`src/rtl/demux_pkg.sv`:
```
// demux_pkg: shared constants and types for the 1-to-4 stream demultiplexer.
//   N_LANES      - number of output lanes
//   SEL_W        - width of the lane select (in_sel)
//   lane_state_t - per-lane holding state (LANE_EMPTY / LANE_FULL)
package demux_pkg;

  localparam int N_LANES = 4;
  localparam int SEL_W   = 2;

  typedef enum logic {
    LANE_EMPTY = 1'b0,
    LANE_FULL  = 1'b1
  } lane_state_t;

endpackage

```
`src/rtl/demux_lane_reg.sv`:
```
// demux_lane_reg: one output lane of the demultiplexer, a one-entry holding
// register with a valid/ready handshake on its output side.
//
// Optional feature: macro DEMUX_COUNT_EN adds a CNT_W-bit counter of
// downstream transfers (wraps, cleared by rst only) and the cnt port.
//
// Ports:
//   clk       in   clock, rising edge
//   rst       in   asynchronous active-high reset (lane EMPTY, data/count 0)
//   flush     in   synchronous clear of the lane to EMPTY
//   load      in   upstream transfer addressed to this lane this cycle
//   load_data in   payload to capture when load=1
//   ready     in   downstream accept
//   valid     out  lane holds a word
//   data      out  held payload
//   cnt       out  downstream transfer count (DEMUX_COUNT_EN only)
module demux_lane_reg
  import demux_pkg::*;
#(
  parameter int DATA_W = 8
`ifdef DEMUX_COUNT_EN
  ,
  parameter int CNT_W  = 16
`endif
) (
  input  logic              clk,
  input  logic              rst,
  input  logic              flush,
  input  logic              load,
  input  logic [DATA_W-1:0] load_data,
  input  logic              ready,
  output logic              valid,
  output logic [DATA_W-1:0] data
`ifdef DEMUX_COUNT_EN
  ,
  output logic [CNT_W-1:0]  cnt
`endif
);

  lane_state_t       state_reg, state_next;
  logic [DATA_W-1:0] data_reg, data_next;

  // The top only raises load when the lane is EMPTY or draining this cycle,
  // so a load always wins over the drain and gives back-to-back throughput.
  always_comb begin
    state_next = state_reg;
    data_next  = data_reg;
    if (flush) begin
      state_next = LANE_EMPTY;
    end else if (load) begin
      state_next = LANE_FULL;
      data_next  = load_data;
    end else if (state_reg == LANE_FULL && ready) begin
      state_next = LANE_EMPTY;
    end
  end

  always_ff @(posedge clk or posedge rst) begin
    if (rst) begin
      state_reg <= LANE_EMPTY;
      data_reg  <= '0;
    end else begin
      state_reg <= state_next;
      data_reg  <= data_next;
    end
  end

  assign valid = (state_reg == LANE_FULL);
  assign data  = data_reg;

`ifdef DEMUX_COUNT_EN
  logic [CNT_W-1:0] cnt_reg, cnt_next;

  // A flush cycle overrides the downstream handshake, so it is not counted.
  always_comb begin
    cnt_next = cnt_reg;
    if (!flush && state_reg == LANE_FULL && ready) begin
      cnt_next = cnt_reg + 1'b1;
    end
  end

  always_ff @(posedge clk or posedge rst) begin
    if (rst) begin
      cnt_reg <= '0;
    end else begin
      cnt_reg <= cnt_next;
    end
  end

  assign cnt = cnt_reg;
`endif

endmodule

```
`src/rtl/demux1to4_stream.sv`:
```
// demux1to4_stream: routes a valid/ready stream to one of four output lanes
// selected per word by in_sel. Each lane is a one-entry register, so a stalled
// lane only blocks words addressed to it.
//
// Optional feature: macro DEMUX_COUNT_EN adds per-lane downstream transfer
// counters and the out_cnt port.
//
// Ports:
//   clk        in   clock, rising edge
//   rst        in   asynchronous active-high reset
//   flush      in   synchronous clear of all lanes; blocks upstream that cycle
//   in_valid   in   upstream word present
//   in_ready   out  upstream word accepted this cycle (combinational)
//   in_sel     in   destination lane 0..3
//   in_data    in   upstream payload
//   out_valid  out  per-lane word present (bit k = lane k)
//   out_ready  in   per-lane downstream accept
//   out_data   out  lane k payload at [k*DATA_W +: DATA_W]
//   out_cnt    out  lane k transfer count at [k*CNT_W +: CNT_W] (DEMUX_COUNT_EN)
module demux1to4_stream
  import demux_pkg::*;
#(
  parameter int DATA_W = 8,
  parameter int CNT_W  = 16
) (
  input  logic                      clk,
  input  logic                      rst,
  input  logic                      flush,
  input  logic                      in_valid,
  output logic                      in_ready,
  input  logic [SEL_W-1:0]          in_sel,
  input  logic [DATA_W-1:0]         in_data,
  output logic [N_LANES-1:0]        out_valid,
  input  logic [N_LANES-1:0]        out_ready,
  output logic [N_LANES*DATA_W-1:0] out_data
`ifdef DEMUX_COUNT_EN
  ,
  output logic [N_LANES*CNT_W-1:0]  out_cnt
`endif
);

  if (DATA_W < 1 || CNT_W < 1) begin : g_param_check
    $error("demux1to4_stream: DATA_W and CNT_W must be at least 1");
  end

  logic [N_LANES-1:0] load;

  // Ready looks only at the addressed lane: it can take a word if empty, or
  // if it is being drained in this same cycle.
  assign in_ready = !flush && (!out_valid[in_sel] || out_ready[in_sel]);

  for (genvar gi = 0; gi < N_LANES; gi++) begin : g_lane
    assign load[gi] = in_valid && in_ready && (in_sel == SEL_W'(gi));

    demux_lane_reg #(
      .DATA_W   (DATA_W)
`ifdef DEMUX_COUNT_EN
      ,
      .CNT_W    (CNT_W)
`endif
    ) u_lane (
      .clk       (clk),
      .rst       (rst),
      .flush     (flush),
      .load      (load[gi]),
      .load_data (in_data),
      .ready     (out_ready[gi]),
      .valid     (out_valid[gi]),
      .data      (out_data[gi*DATA_W +: DATA_W])
`ifdef DEMUX_COUNT_EN
      ,
      .cnt       (out_cnt[gi*CNT_W +: CNT_W])
`endif
    );
  end

endmodule

```
`config.mk`:
```
export PLATFORM = ihp-sg13g2
export DESIGN_NAME = demux1to4_stream
export DESIGN_NICKNAME = d
export VERILOG_FILES = /design/src/rtl/demux_pkg.sv /design/src/rtl/demux_lane_reg.sv /design/src/rtl/demux1to4_stream.sv
export SDC_FILE = /design/constraint.sdc
export NUM_CORES = 1
export LEC_CHECK = 0
export BUFFER_PORTS_ARGS = -buffer_cell sg13g2_buf_2
export CAP_MARGIN = 20
export CORE_MARGIN = 20
export CORE_UTILIZATION = 35
export CTS_CLUSTER_SIZE = 7
export DETAILED_ROUTE_END_ITERATION = 8
export SETUP_SLACK_MARGIN = 0.02
export SLEW_MARGIN = 20
export SYNTH_ARGS = -nofsm -noshare
export SYNTH_HDL_FRONTEND = slang
export SYNTH_SLANG_ARGS = --single-unit
```
`constraint.sdc`:
```
create_clock -name clk -period 2.01 [get_ports clk]
set_input_delay 0.201 -clock clk [delete_from_list [all_inputs] [get_ports clk]]
set_output_delay 0.201 -clock clk [all_outputs]
set_load 0.1 [all_outputs]
```
Word-level counts from Yosys, hierarchy flattened. Index checks and enable logic that the tools add are counted. Widths: inputs -> output; s select.

Equal/unequal tests: 3. Multiplexer cells: 16. Order comparisons: 1. Reduce and logical (&&, ||, !) cells: 22. Bitwise operators: 1.

Operators with widths (count): $mux 1 (14); $reduce_bool 3->1 (4); $logic_and 1x1->1 (10); $reduce_and 2->1 (4); $bmux 1 s2 (2); $eq 2x2->1 const B (2); $lt 2x3->1 const B (1); $eq 2x1->1 const B (1); $logic_not 1->1 (2); $logic_not 2->1 (1); $logic_or 1x1->1 (1); $not 1->1 (1).

Bits of input ports: 18. Flip-flop bits (word level): 36.

Longest topological paths before layout. Gate-level depths: netlist of run 1.

Word-level depth: 9. Mapped depth: 4.

Cells and area by module. From an unflattened synthesis of run 1, not the netlist that was laid out.

Cell total of the unflattened synthesis: 110. Area total of the unflattened synthesis: 2783.3 µm².

By module, submodules not included: demux_lane_reg (area an instance 651.4 µm², cells an instance 23, times used 4); demux1to4_stream (area an instance 177.8 µm², cells an instance 18, times used 1).

Worst setup path after synthesis of run 1. No wires, ideal clock.

Path type: input port to output port. Start: input out_ready[2]. End: output in_ready. Arrival time: 1.309 ns. Data required time: 1.809 ns. Slack: 0.500 ns. Stages on the path: 3. Path buffers: 0. Cell sequence: nand2b_1 > o21ai_1 > a221oi_1.

Word-level cells in the longest chain between the ends: 4.

Ends and longest elaborated chain: from (decl) (line demux1to4_stream.sv:34) `input logic [N_LANES-1:0] out_ready,`; $bmux 1 s2 (line demux1to4_stream.sv:50) `assign in_ready = !flush && (!out_valid[in_sel] || out_ready[in_sel]);`; $mux 1 (implied by the code) (line demux1to4_stream.sv:50); $logic_or 1x1->1 (line demux1to4_stream.sv:50); $logic_and 1x1->1 (line demux1to4_stream.sv:50); to (decl) (line demux1to4_stream.sv:30) `output logic in_ready,`.

No other way between the ends. The select of a mux whose other input is x is not followed.

Worst setup path in the final report of run 1.
Start: register g_lane[0].u_lane.state_reg. End: output in_ready.

Word-level cells in the longest chain between the ends: 5.

Ends and longest elaborated chain: from (decl) (line demux_lane_reg.sv:40) `lane_state_t state_reg, state_next;`; from (signal assigned) (line demux_lane_reg.sv:63) `state_reg <= state_next;`; $bmux 1 s2 (line demux1to4_stream.sv:50); $mux 1 (implied by the code) (line demux1to4_stream.sv:50); $logic_not 1->1 (line demux1to4_stream.sv:50); $logic_or 1x1->1 (line demux1to4_stream.sv:50); $logic_and 1x1->1 (line demux1to4_stream.sv:50).

No other way between the ends. The select of a mux whose other input is x is not followed.

==> summary.txt, run 1 <==
Status
  – Status: finished clean

Worst setup path
  – Largest stage delay on the critical path: 0.26 ns
  – Crit. Startpoint: g_lane[0].u_lane.valid
  – CP top delay family: buffers and inverters
  – CP endpoint: in_ready
  – WP depth: 4
  – Reg2reg end: g_lane[2].u_lane.data[2]
  – Worst Path Buf+Inv: 1
  – R2R Path Start: g_lane[2].u_lane.valid
  – Endpoint class of the critical path: output port
  – Critical-path cell list: nor2b_1, a21o_1, a221oi_1, buf_2
  – Worst reg-to-reg setup slack: 0.92 ns
  – Critical-path top delay cell: buf_2
  – CP max FO: 3
  – Setup CP Type: flip-flop to output port
  – CP arrival: 0.98 ns
  – Path depth of the worst reg2reg path: 4
  – Worst setup SP type: flip-flop
  – Req. time, crit path: 1.81 ns

Finish
  – Antenna cells: 0
  – Nets@finish: 185
  – Multi-input logic area: 813 µm²
  – Layout area overhead: 22.4%
  – Most common cell after layout, fill and taps aside: buf_2
  – Commonest cells after routing, fill and taps aside: 54 x buf_2, 36 x dfrbpq_1, 32 x mux2_1
  – FILL cells: 429
  – Max reg flops: 32
  – Register Area: 1760 µm²
  – Share of cells above drive strength 1: 38.5%

Timing
  – Achievable frequency: 849 MHz
  – Hold WS: 0.183 ns
  – Pins Over Slew Limit: 0
  – RSZ-0062 raised after global routing: no
  – Skew final: 0.00524 ns
  – Period utilisation layout: 58.6%
  – Min Tclk post-route: 1.18 ns
  – Max_slew headroom: 85.7%
  – Slew @ Worst Pin: 0.360 ns
  – Fin. Hold Viols: 0
  – Max-fanout violation count: 0
  – Min setup slack post-route: 0.832 ns
  – Final setup TNS: 0 ns
  – Setup violators final: 0

Run
  – Max cap viols: 0

Detailed routing
  – Avg WL per Cell: 32.9 µm
  – First drt pass iteration count: 4
  – Routed vias: 997
  – Drc violations: 0
  – Final WL: 5.56 mm
  – Antenna viol nets, final: 0
  – Iteration-0 DRC Markers: 62
  – Drt via density: 5.90

CTS
  – Post-CTS Hold Buffers: 0
  – Cts repair resizes: 0
  – # H-tree levels: 3
  – Clk pin slew, worst setup/hold paths: 0.04 ns
  – Clock insertion delay at the later pin of the skew report: 0.22 ns
  – TritonCTS clock tree: done
  – CTS Buf Count: 9
  – Root buffer cell: buf_4
  – Postcts setup bufs: 0
  – Num Clock Sinks: 36
  – Buffer levels on the longest clock path: 2

Yosys
  – Largest area contributor in the netlist: dfrbpq_1
  – Synth Warn #: 1
  – Post-synthesis sequential area ratio: 65.5%
  – Area fraction of the dominant cell type after synthesis: 65.5%
  – Synthesized net count: 119
  – Mapped Area: 2690 µm²
  – Post-synthesis cell type count: 20
  – Main area contributors after synthesis: dfrbpq_1 65%, mux2_1 22%, buf_8 1.8%, nand2b_1 1.3%, buf_1 1.1%
  – Synthesis-stage register bit count: 36
  – Syn avg cell area: 26.7 µm²
  – Cells after synthesis: 101

Worst hold path
  – Hold Path Class: input port to flip-flop

Placed design
  – PortBufs: 54
  – Pre-CTS setup slack: 0.745 ns
  – Routability cong.: 0.540
  – Post-DP HPWL: 4.52 mm

Pwr
  – Max VDD drop: 5.79 mV
  – Leakage: 267 nW
  – Cell Pwr Density: 688 nW/µm²

Floorplanning
  – Die Wd: 128 µm
  – Die H: 128 µm
  – Die footprint: 16300 µm²
  – Io pins: 55
  – Starting Density: 37.1%
  – Core area: 7260 µm²
  – Rows: 22
  – Tap cell count: 0

Global route
  – Total GRT Usage: 4.90%
  – Largest net degree at the start of global routing: 9
  – First-pass GRT wire length: 8.30 mm
  – Vias in the first global route: 1129
  – GRT overflow: 0
  – Initial antenna violation count: 0
## stage by stage
stage | area [µm²] | total power [mW] | cells | util [%]
5_1_grt | 3290 | 2.33 | 169 | 45.4
6_report | 3290 | 2.27 | 169 | 45.4
2_1_floorplan | 2690 | 1.79 | 101 | -
3_5_place_dp | 3140 | 1.95 | 156 | 43.3
4_1_cts | 3290 | 2.28 | 169 | 45.4
3_3_place_gp | 3140 | 1.94 | 156 | 43.3
## metal layers
metal | up-vias | track usage (%) | wire length [µm]
Metal5 | - | 0 | 0
Metal4 | 0 | 0.0293 | 65
Metal3 | 16 | 7.82 | 2440
Metal2 | 467 | 12.3 | 3050
Metal1 | 514 | - | -
## worst min path at each step
stage                                   from                       end  slack [ns]  cells after the start
finish                                 flush    g_lane[2].u_lane.valid        0.18                      2
detailed placement  g_lane[2].u_lane.data[3]  g_lane[2].u_lane.data[3]        0.31                      1
global placement    g_lane[3].u_lane.data[7]  g_lane[3].u_lane.data[7]        0.31                      1
global route                           flush    g_lane[2].u_lane.valid        0.17                      2
floorplan                              flush    g_lane[0].u_lane.valid        0.28                      1
CTS                                    flush    g_lane[2].u_lane.valid        0.18                      2
## cells in the mapped netlist, drive strengths merged
library cell	instances
a21o	1
a221oi	1
and3	1
and4	1
buf	8
dfrbpq	36
inv	2
mux2	32
nand2b	4
nand3	1
nand3b	1
nand4	1
nor2	3
nor2b	4
o21ai	3
or2	2
## cells by family (layout without fill, tap and decap cells)
family / count (synthesis) / after routing / synth area share, %
multiplexers: 32 / 32 / 21.6
buffers and inverters: 10 / 78 / 4.31
flip-flops: 36 / 36 / 65.5
AND/OR/NAND/NOR: 18 / 18 / 6.60
AO/OA/AOI/OAI: 5 / 5 / 2.02
## worst register-to-register path: cells and delay by family, from the launching register on
| kind | cells | stage delay [ns] |
|---|---|---|
| muxes | 1 | 0.17 |
| and+or+nand+nor | 2 | 0.39 |
| DFF | 1 | 0.18 |
| buffers and inverters | 1 | 0.23 |
## where the power goes
part	total (mW)	internal [mW]	switching, mW
Combinational	0.745	0.158	0.586
Clock	0.330	0.170	0.160
Sequential	1.19	1.14	0.0463
Total	2.27	1.47	0.792
## layout make-up
| class | count | share of cell area, % |
|---|---|---|
| inverter | 2 | 0.330 |
| clock buffer | 9 | 3.96 |
| timing repair buffer | 63 | 16.9 |
| clock inverter | 4 | 0.661 |
| multi-input combinational | 55 | 24.7 |
| sequential | 36 | 53.5 |
No activity file was read; power rests on OpenSTA's default activity.
==> run 2: changes to the inputs <==
==> constraint.sdc (replaced) <==
create_clock -name clk -period 1.14 [get_ports clk]
set_input_delay 0.114 -clock clk [delete_from_list [all_inputs] [get_ports clk]]
set_output_delay 0.114 -clock clk [all_outputs]
set_load 0.1 [all_outputs]
==> summary.txt, run 2 (synthesis results as in run 1) <==
Timing
  – Hold WS: 0.0830 ns
  – Final setup TNS: 0 ns
  – Achievable frequency: 982 MHz
  – RSZ-0062 raised after global routing: no
  – Max_slew headroom: 91.0%
  – Period utilisation layout: 89.3%
  – Slew @ Worst Pin: 0.227 ns
  – Min setup slack post-route: 0.122 ns
  – Setup violators final: 0
  – Pins Over Slew Limit: 0
  – Min Tclk post-route: 1.02 ns
  – Skew final: 0.00238 ns
  – Fin. Hold Viols: 0
  – Max-fanout violation count: 0

Placed design
  – Post-DP Area: 3200 µm²
  – Routability cong.: 0.556
  – PortBufs: 54
  – Post-DP HPWL: 4.47 mm
  – Placed Cells: 159
  – Pre-CTS setup slack: 0.147 ns

Worst setup path
  – Critical-path top delay cell: buf_4
  – CP arrival: 0.90 ns
  – Largest stage delay on the critical path: 0.21 ns
  – Endpoint class of the critical path: output port
  – Req. time, crit path: 1.03 ns
  – Worst Path Buf+Inv: 1
  – Setup CP Type: flip-flop to output port
  – CP max FO: 3
  – Critical-path cell list: nor2b_1, a21o_1, a221oi_1, buf_4
  – Worst setup SP type: flip-flop
  – CP top delay family: buffers and inverters

Finish
  – Max reg flops: 32
  – Nets@finish: 188
  – Antenna cells: 0
  – Register Area: 1760 µm²
  – Fin cells: 172
  – Layout area overhead: 24.7%
  – FILL cells: 432
  – Multi-input logic area: 813 µm²
  – Commonest cells after routing, fill and taps aside: 55 x buf_2, 36 x dfrbpq_1, 32 x mux2_1
  – Share of cells above drive strength 1: 40.1%
  – Util after Layout: 46.2%
  – Fin area: 3360 µm²
  – Most common cell after layout, fill and taps aside: buf_2

Global route
  – GRT overflow: 0
  – Initial antenna violation count: 0
  – First-pass GRT wire length: 8.09 mm
  – Largest net degree at the start of global routing: 9
  – Vias in the first global route: 1096
  – Total GRT Usage: 4.88%

Pwr
  – Sequential share of power: 52.6%
  – Total chip power: 4.00 mW
  – Cell Pwr Density: 1190 nW/µm²
  – Internal: 2.60 mW
  – Leakage: 265 nW
  – Switching share of total power: 34.8%
  – Clock group share of total power: 14.5%
  – P_sw: 1.39 mW
  – Max VDD drop: 8.52 mV
  – Logic gate share of total power: 32.8%

CTS
  – Post-CTS Hold Buffers: 0
  – Clk pin slew, worst setup/hold paths: 0.04 ns
  – # H-tree levels: 3
  – CTS Buf Count: 9
  – TritonCTS clock tree: done
  – Clock insertion delay at the later pin of the skew report: 0.22 ns
  – Root buffer cell: buf_4
  – Postcts setup bufs: 0
  – Buffer levels on the longest clock path: 2
  – Num Clock Sinks: 36

Detailed routing
  – Drt via density: 5.48
  – Avg WL per Cell: 32.0 µm
  – First drt pass iteration count: 4
  – Drc violations: 0
  – Antenna viol nets, final: 0
  – Iteration-0 DRC Markers: 43
  – Routed vias: 943
  – Final WL: 5.50 mm

Floorplanning
  – Die H: 128 µm
  – Die Wd: 128 µm
  – Io pins: 55
  – Starting Density: 37.1%
  – Rows: 22
  – Tap cell count: 0
  – Die footprint: 16300 µm²
  – Core area: 7260 µm²

Run
  – Max cap viols: 0

Worst hold path
  – Hold Path Class: input port to flip-flop

Status
  – Status: finished clean
run 2: final timing paths:
kind / start / end / slack [ns] / cells after the start
worst max-delay path: g_lane[0].u_lane.valid / in_ready / 0.12 / 4
worst min-delay path: flush / g_lane[0].u_lane.valid / 0.08 / 2
worst max register to register: g_lane[1].u_lane.valid / g_lane[1].u_lane.data[1] / 0.24 / 4
worst min register to register: g_lane[2].u_lane.data[0] / g_lane[2].u_lane.data[0] / 0.32 / 1
max in group asynchronous: rst / g_lane[1].u_lane.data[1] / 0.58 / 4
min in group asynchronous: rst / g_lane[2].u_lane.data[5] / 0.27 / 2
run 2: timing repair:
item | CTS | global route
resized for setup | 0 | 1
endpoints found under the hold margin | 0 | 0
endpoints found under the setup margin | 0 | 1
run 2: area by class of cell:
class,instances,area share [%]
repair buffers,66,18.4
clock inverters,4,0.648
flip-flops and latches,36,52.5
multi-input cells,55,24.2
inverters,2,0.324
clock buffers,9,3.89
run 2: metal layers:
layer / GRT usage, % / up-vias / wire [µm]
Metal5: 0 / - / 0
Metal4: 0 / 0 / 26
Metal3: 8.06 / 9 / 2470
Metal2: 11.9 / 414 / 3010
Metal1: - / 520 / -
run 2: power groups by stage:
| stage | combinational, mW | clock (mW) | sequential (mW) |
|---|---|---|---|
| finish | 1.31 | 0.580 | 2.10 |
| global route | 1.35 | 0.652 | 2.12 |
| CTS | 1.32 | 0.600 | 2.11 |
| detailed placement | 1.32 | 0 | 2.13 |
| global placement | 1.32 | 0 | 2.12 |
| floorplan | 0.197 | 0 | 2.95 |
==> run 3: changes to the inputs <==
--- a/config.mk
+++ b/config.mk
@@ -8,7 +8,7 @@
 export BUFFER_PORTS_ARGS = -buffer_cell sg13g2_buf_2
 export CAP_MARGIN = 20
 export CORE_MARGIN = 20
-export CORE_UTILIZATION = 35
+export CORE_UTILIZATION = 25
 export CTS_CLUSTER_SIZE = 7
 export DETAILED_ROUTE_END_ITERATION = 8
 export SETUP_SLACK_MARGIN = 0.02
==> summary.txt, run 3 (synthesis results as in run 1) <==
CTS
  – TritonCTS clock tree: done
  – Post-CTS Hold Buffers: 0
  – Postcts setup bufs: 0
  – Root buffer cell: buf_4
  – CTS Buf Count: 9
  – Clk pin slew, worst setup/hold paths: 0.04 ns
  – Clock insertion delay at the later pin of the skew report: 0.23 ns
  – Num Clock Sinks: 36
  – # H-tree levels: 3
  – Buffer levels on the longest clock path: 2

Finish
  – Layout area overhead: 24.9%
  – Multi-input logic area: 813 µm²
  – Register Area: 1760 µm²
  – Antenna cells: 0
  – Most common cell after layout, fill and taps aside: buf_2
  – Nets@finish: 189
  – Share of cells above drive strength 1: 39.3%
  – FILL cells: 657
  – Max reg flops: 32
  – Commonest cells after routing, fill and taps aside: 54 x buf_2, 36 x dfrbpq_1, 32 x mux2_1
  – Util after Layout: 33.2%
  – Fin cells: 173
  – Fin area: 3360 µm²

Worst setup path
  – Endpoint class of the critical path: output port
  – Critical-path top delay cell: buf_4
  – Largest stage delay on the critical path: 0.21 ns
  – Setup CP Type: flip-flop to output port
  – Req. time, crit path: 1.03 ns
  – Critical-path cell list: nor2b_1, a21o_1, a221oi_1, buf_4
  – CP max FO: 3
  – Worst setup SP type: flip-flop
  – CP arrival: 0.90 ns

Global route
  – Vias in the first global route: 1074
  – Metal3 usage: 7.32%
  – Total GRT Usage: 3.96%
  – Metal2 usage: 8.63%
  – First-pass GRT wire length: 8.11 mm
  – GRT overflow: 0
  – Metal4 usage: 0%
  – Initial antenna violation count: 0
  – GRT Max-Usage Layer: Metal2
  – Largest net degree at the start of global routing: 9

Placed design
  – Post-DP HPWL: 4.52 mm
  – PortBufs: 54
  – Post-DP Area: 3210 µm²
  – Placed Cells: 160
  – Routability cong.: 0.551

Pwr
  – Internal: 2.60 mW
  – Clock group share of total power: 14.8%
  – Leakage: 442 nW
  – Total chip power: 4.01 mW
  – Sequential share of power: 52.4%
  – Max VDD drop: 8.47 mV
  – Logic gate share of total power: 32.7%
  – Cell Pwr Density: 1190 nW/µm²
  – P_sw: 1.40 mW
  – Switching share of total power: 35.0%

Floorplanning
  – Die footprint: 20700 µm²
  – Die H: 144 µm
  – Io pins: 55
  – Starting Density: 26.5%
  – Rows: 26
  – Die Wd: 144 µm
  – Tap cell count: 0
  – Core area: 10100 µm²

Detailed routing
  – Antenna viol nets, final: 0
  – Drt via density: 5.46
  – Final WL: 5.62 mm
  – First drt pass iteration count: 4
  – Drc violations: 0
  – Routed vias: 945
  – Iteration-0 DRC Markers: 22
  – Avg WL per Cell: 32.5 µm

Worst hold path
  – Hold Path Class: input port to flip-flop

Timing
  – Skew final: 0.00178 ns
  – Slew @ Worst Pin: 0.242 ns
  – Max_slew headroom: 90.4%
  – Fin. Hold Viols: 0
  – Min Tclk post-route: 1.02 ns
  – Setup violators final: 0
  – Pins Over Slew Limit: 0
  – RSZ-0062 raised after global routing: no
  – Achievable frequency: 983 MHz
  – Max-fanout violation count: 0
  – Period utilisation layout: 89.2%

Status
  – Status: finished clean

Run
  – Max cap viols: 0
-- run 3: changes by cell type in the layout (fill, tap and decap cells not counted) --
cell,before,now
buf_1,8,10
buf_2,55,54
-- run 3: worst paths after layout --
kind	end	from	cells after the start	slack, ns
setup / recovery	in_ready	g_lane[0].u_lane.valid	4	0.12
hold / removal	g_lane[2].u_lane.valid	flush	2	0.08
setup reg to reg	g_lane[0].u_lane.data[2]	g_lane[0].u_lane.valid	4	0.24
hold reg to reg	g_lane[2].u_lane.data[4]	g_lane[2].u_lane.data[4]	1	0.32
max in group asynchronous	g_lane[1].u_lane.data[4]	rst	4	0.56
min in group asynchronous	g_lane[0].u_lane.data[0]	rst	2	0.29
-- run 3: timing repair --
action,in CTS,in global routing
resized for setup,0,1
endpoints found under the setup margin,0,1
hold endpoints to repair,0,0
-- run 3: worst max-delay path, delay by kind of cell (launching register included) --
family | cells | cell delay [ns]
buffers and inverters | 1 | 0.21
AOI/OAI and AO/OA | 2 | 0.19
and+or+nand+nor | 1 | 0.08
DFF | 1 | 0.19
-- run 3: final cells by class --
class	count	share of cell area (%)
inverters	2	0.324
clock buffers	9	3.88
multi-input cells	55	24.2
flip-flops and latches	36	52.4
clock inverters	4	0.647
repair buffers	67	18.6
-- run 3: per-layer routing --
metal	wire, µm	vias to the layer above
Metal5	0	-
Metal1	-	522
Metal3	2870	4
Metal2	2730	419
Metal4	7	0
-- run 3: power by group through the flow --
stage | sequential [mW] | combinational, mW | clock [mW]
finish | 2.10 | 1.31 | 0.594
global route | 2.12 | 1.35 | 0.668
CTS | 2.11 | 1.32 | 0.617
detailed placement | 2.12 | 1.32 | 0
global placement | 2.12 | 1.31 | 0
floorplan | 2.95 | 0.197 | 0
-- run 3: through the flow --
stage | hold WS [ns] | worst slack, ns | TNS (ns)
after floorplan | 0.195 | -0.222 | -0.222
after global placement | 0.308 | 0.147 | 0
after detailed placement | 0.309 | 0.129 | 0
after CTS | 0.0769 | 0.0648 | 0
after global routing | 0.0799 | 0.0258 | 0
final | 0.0843 | 0.123 | 0
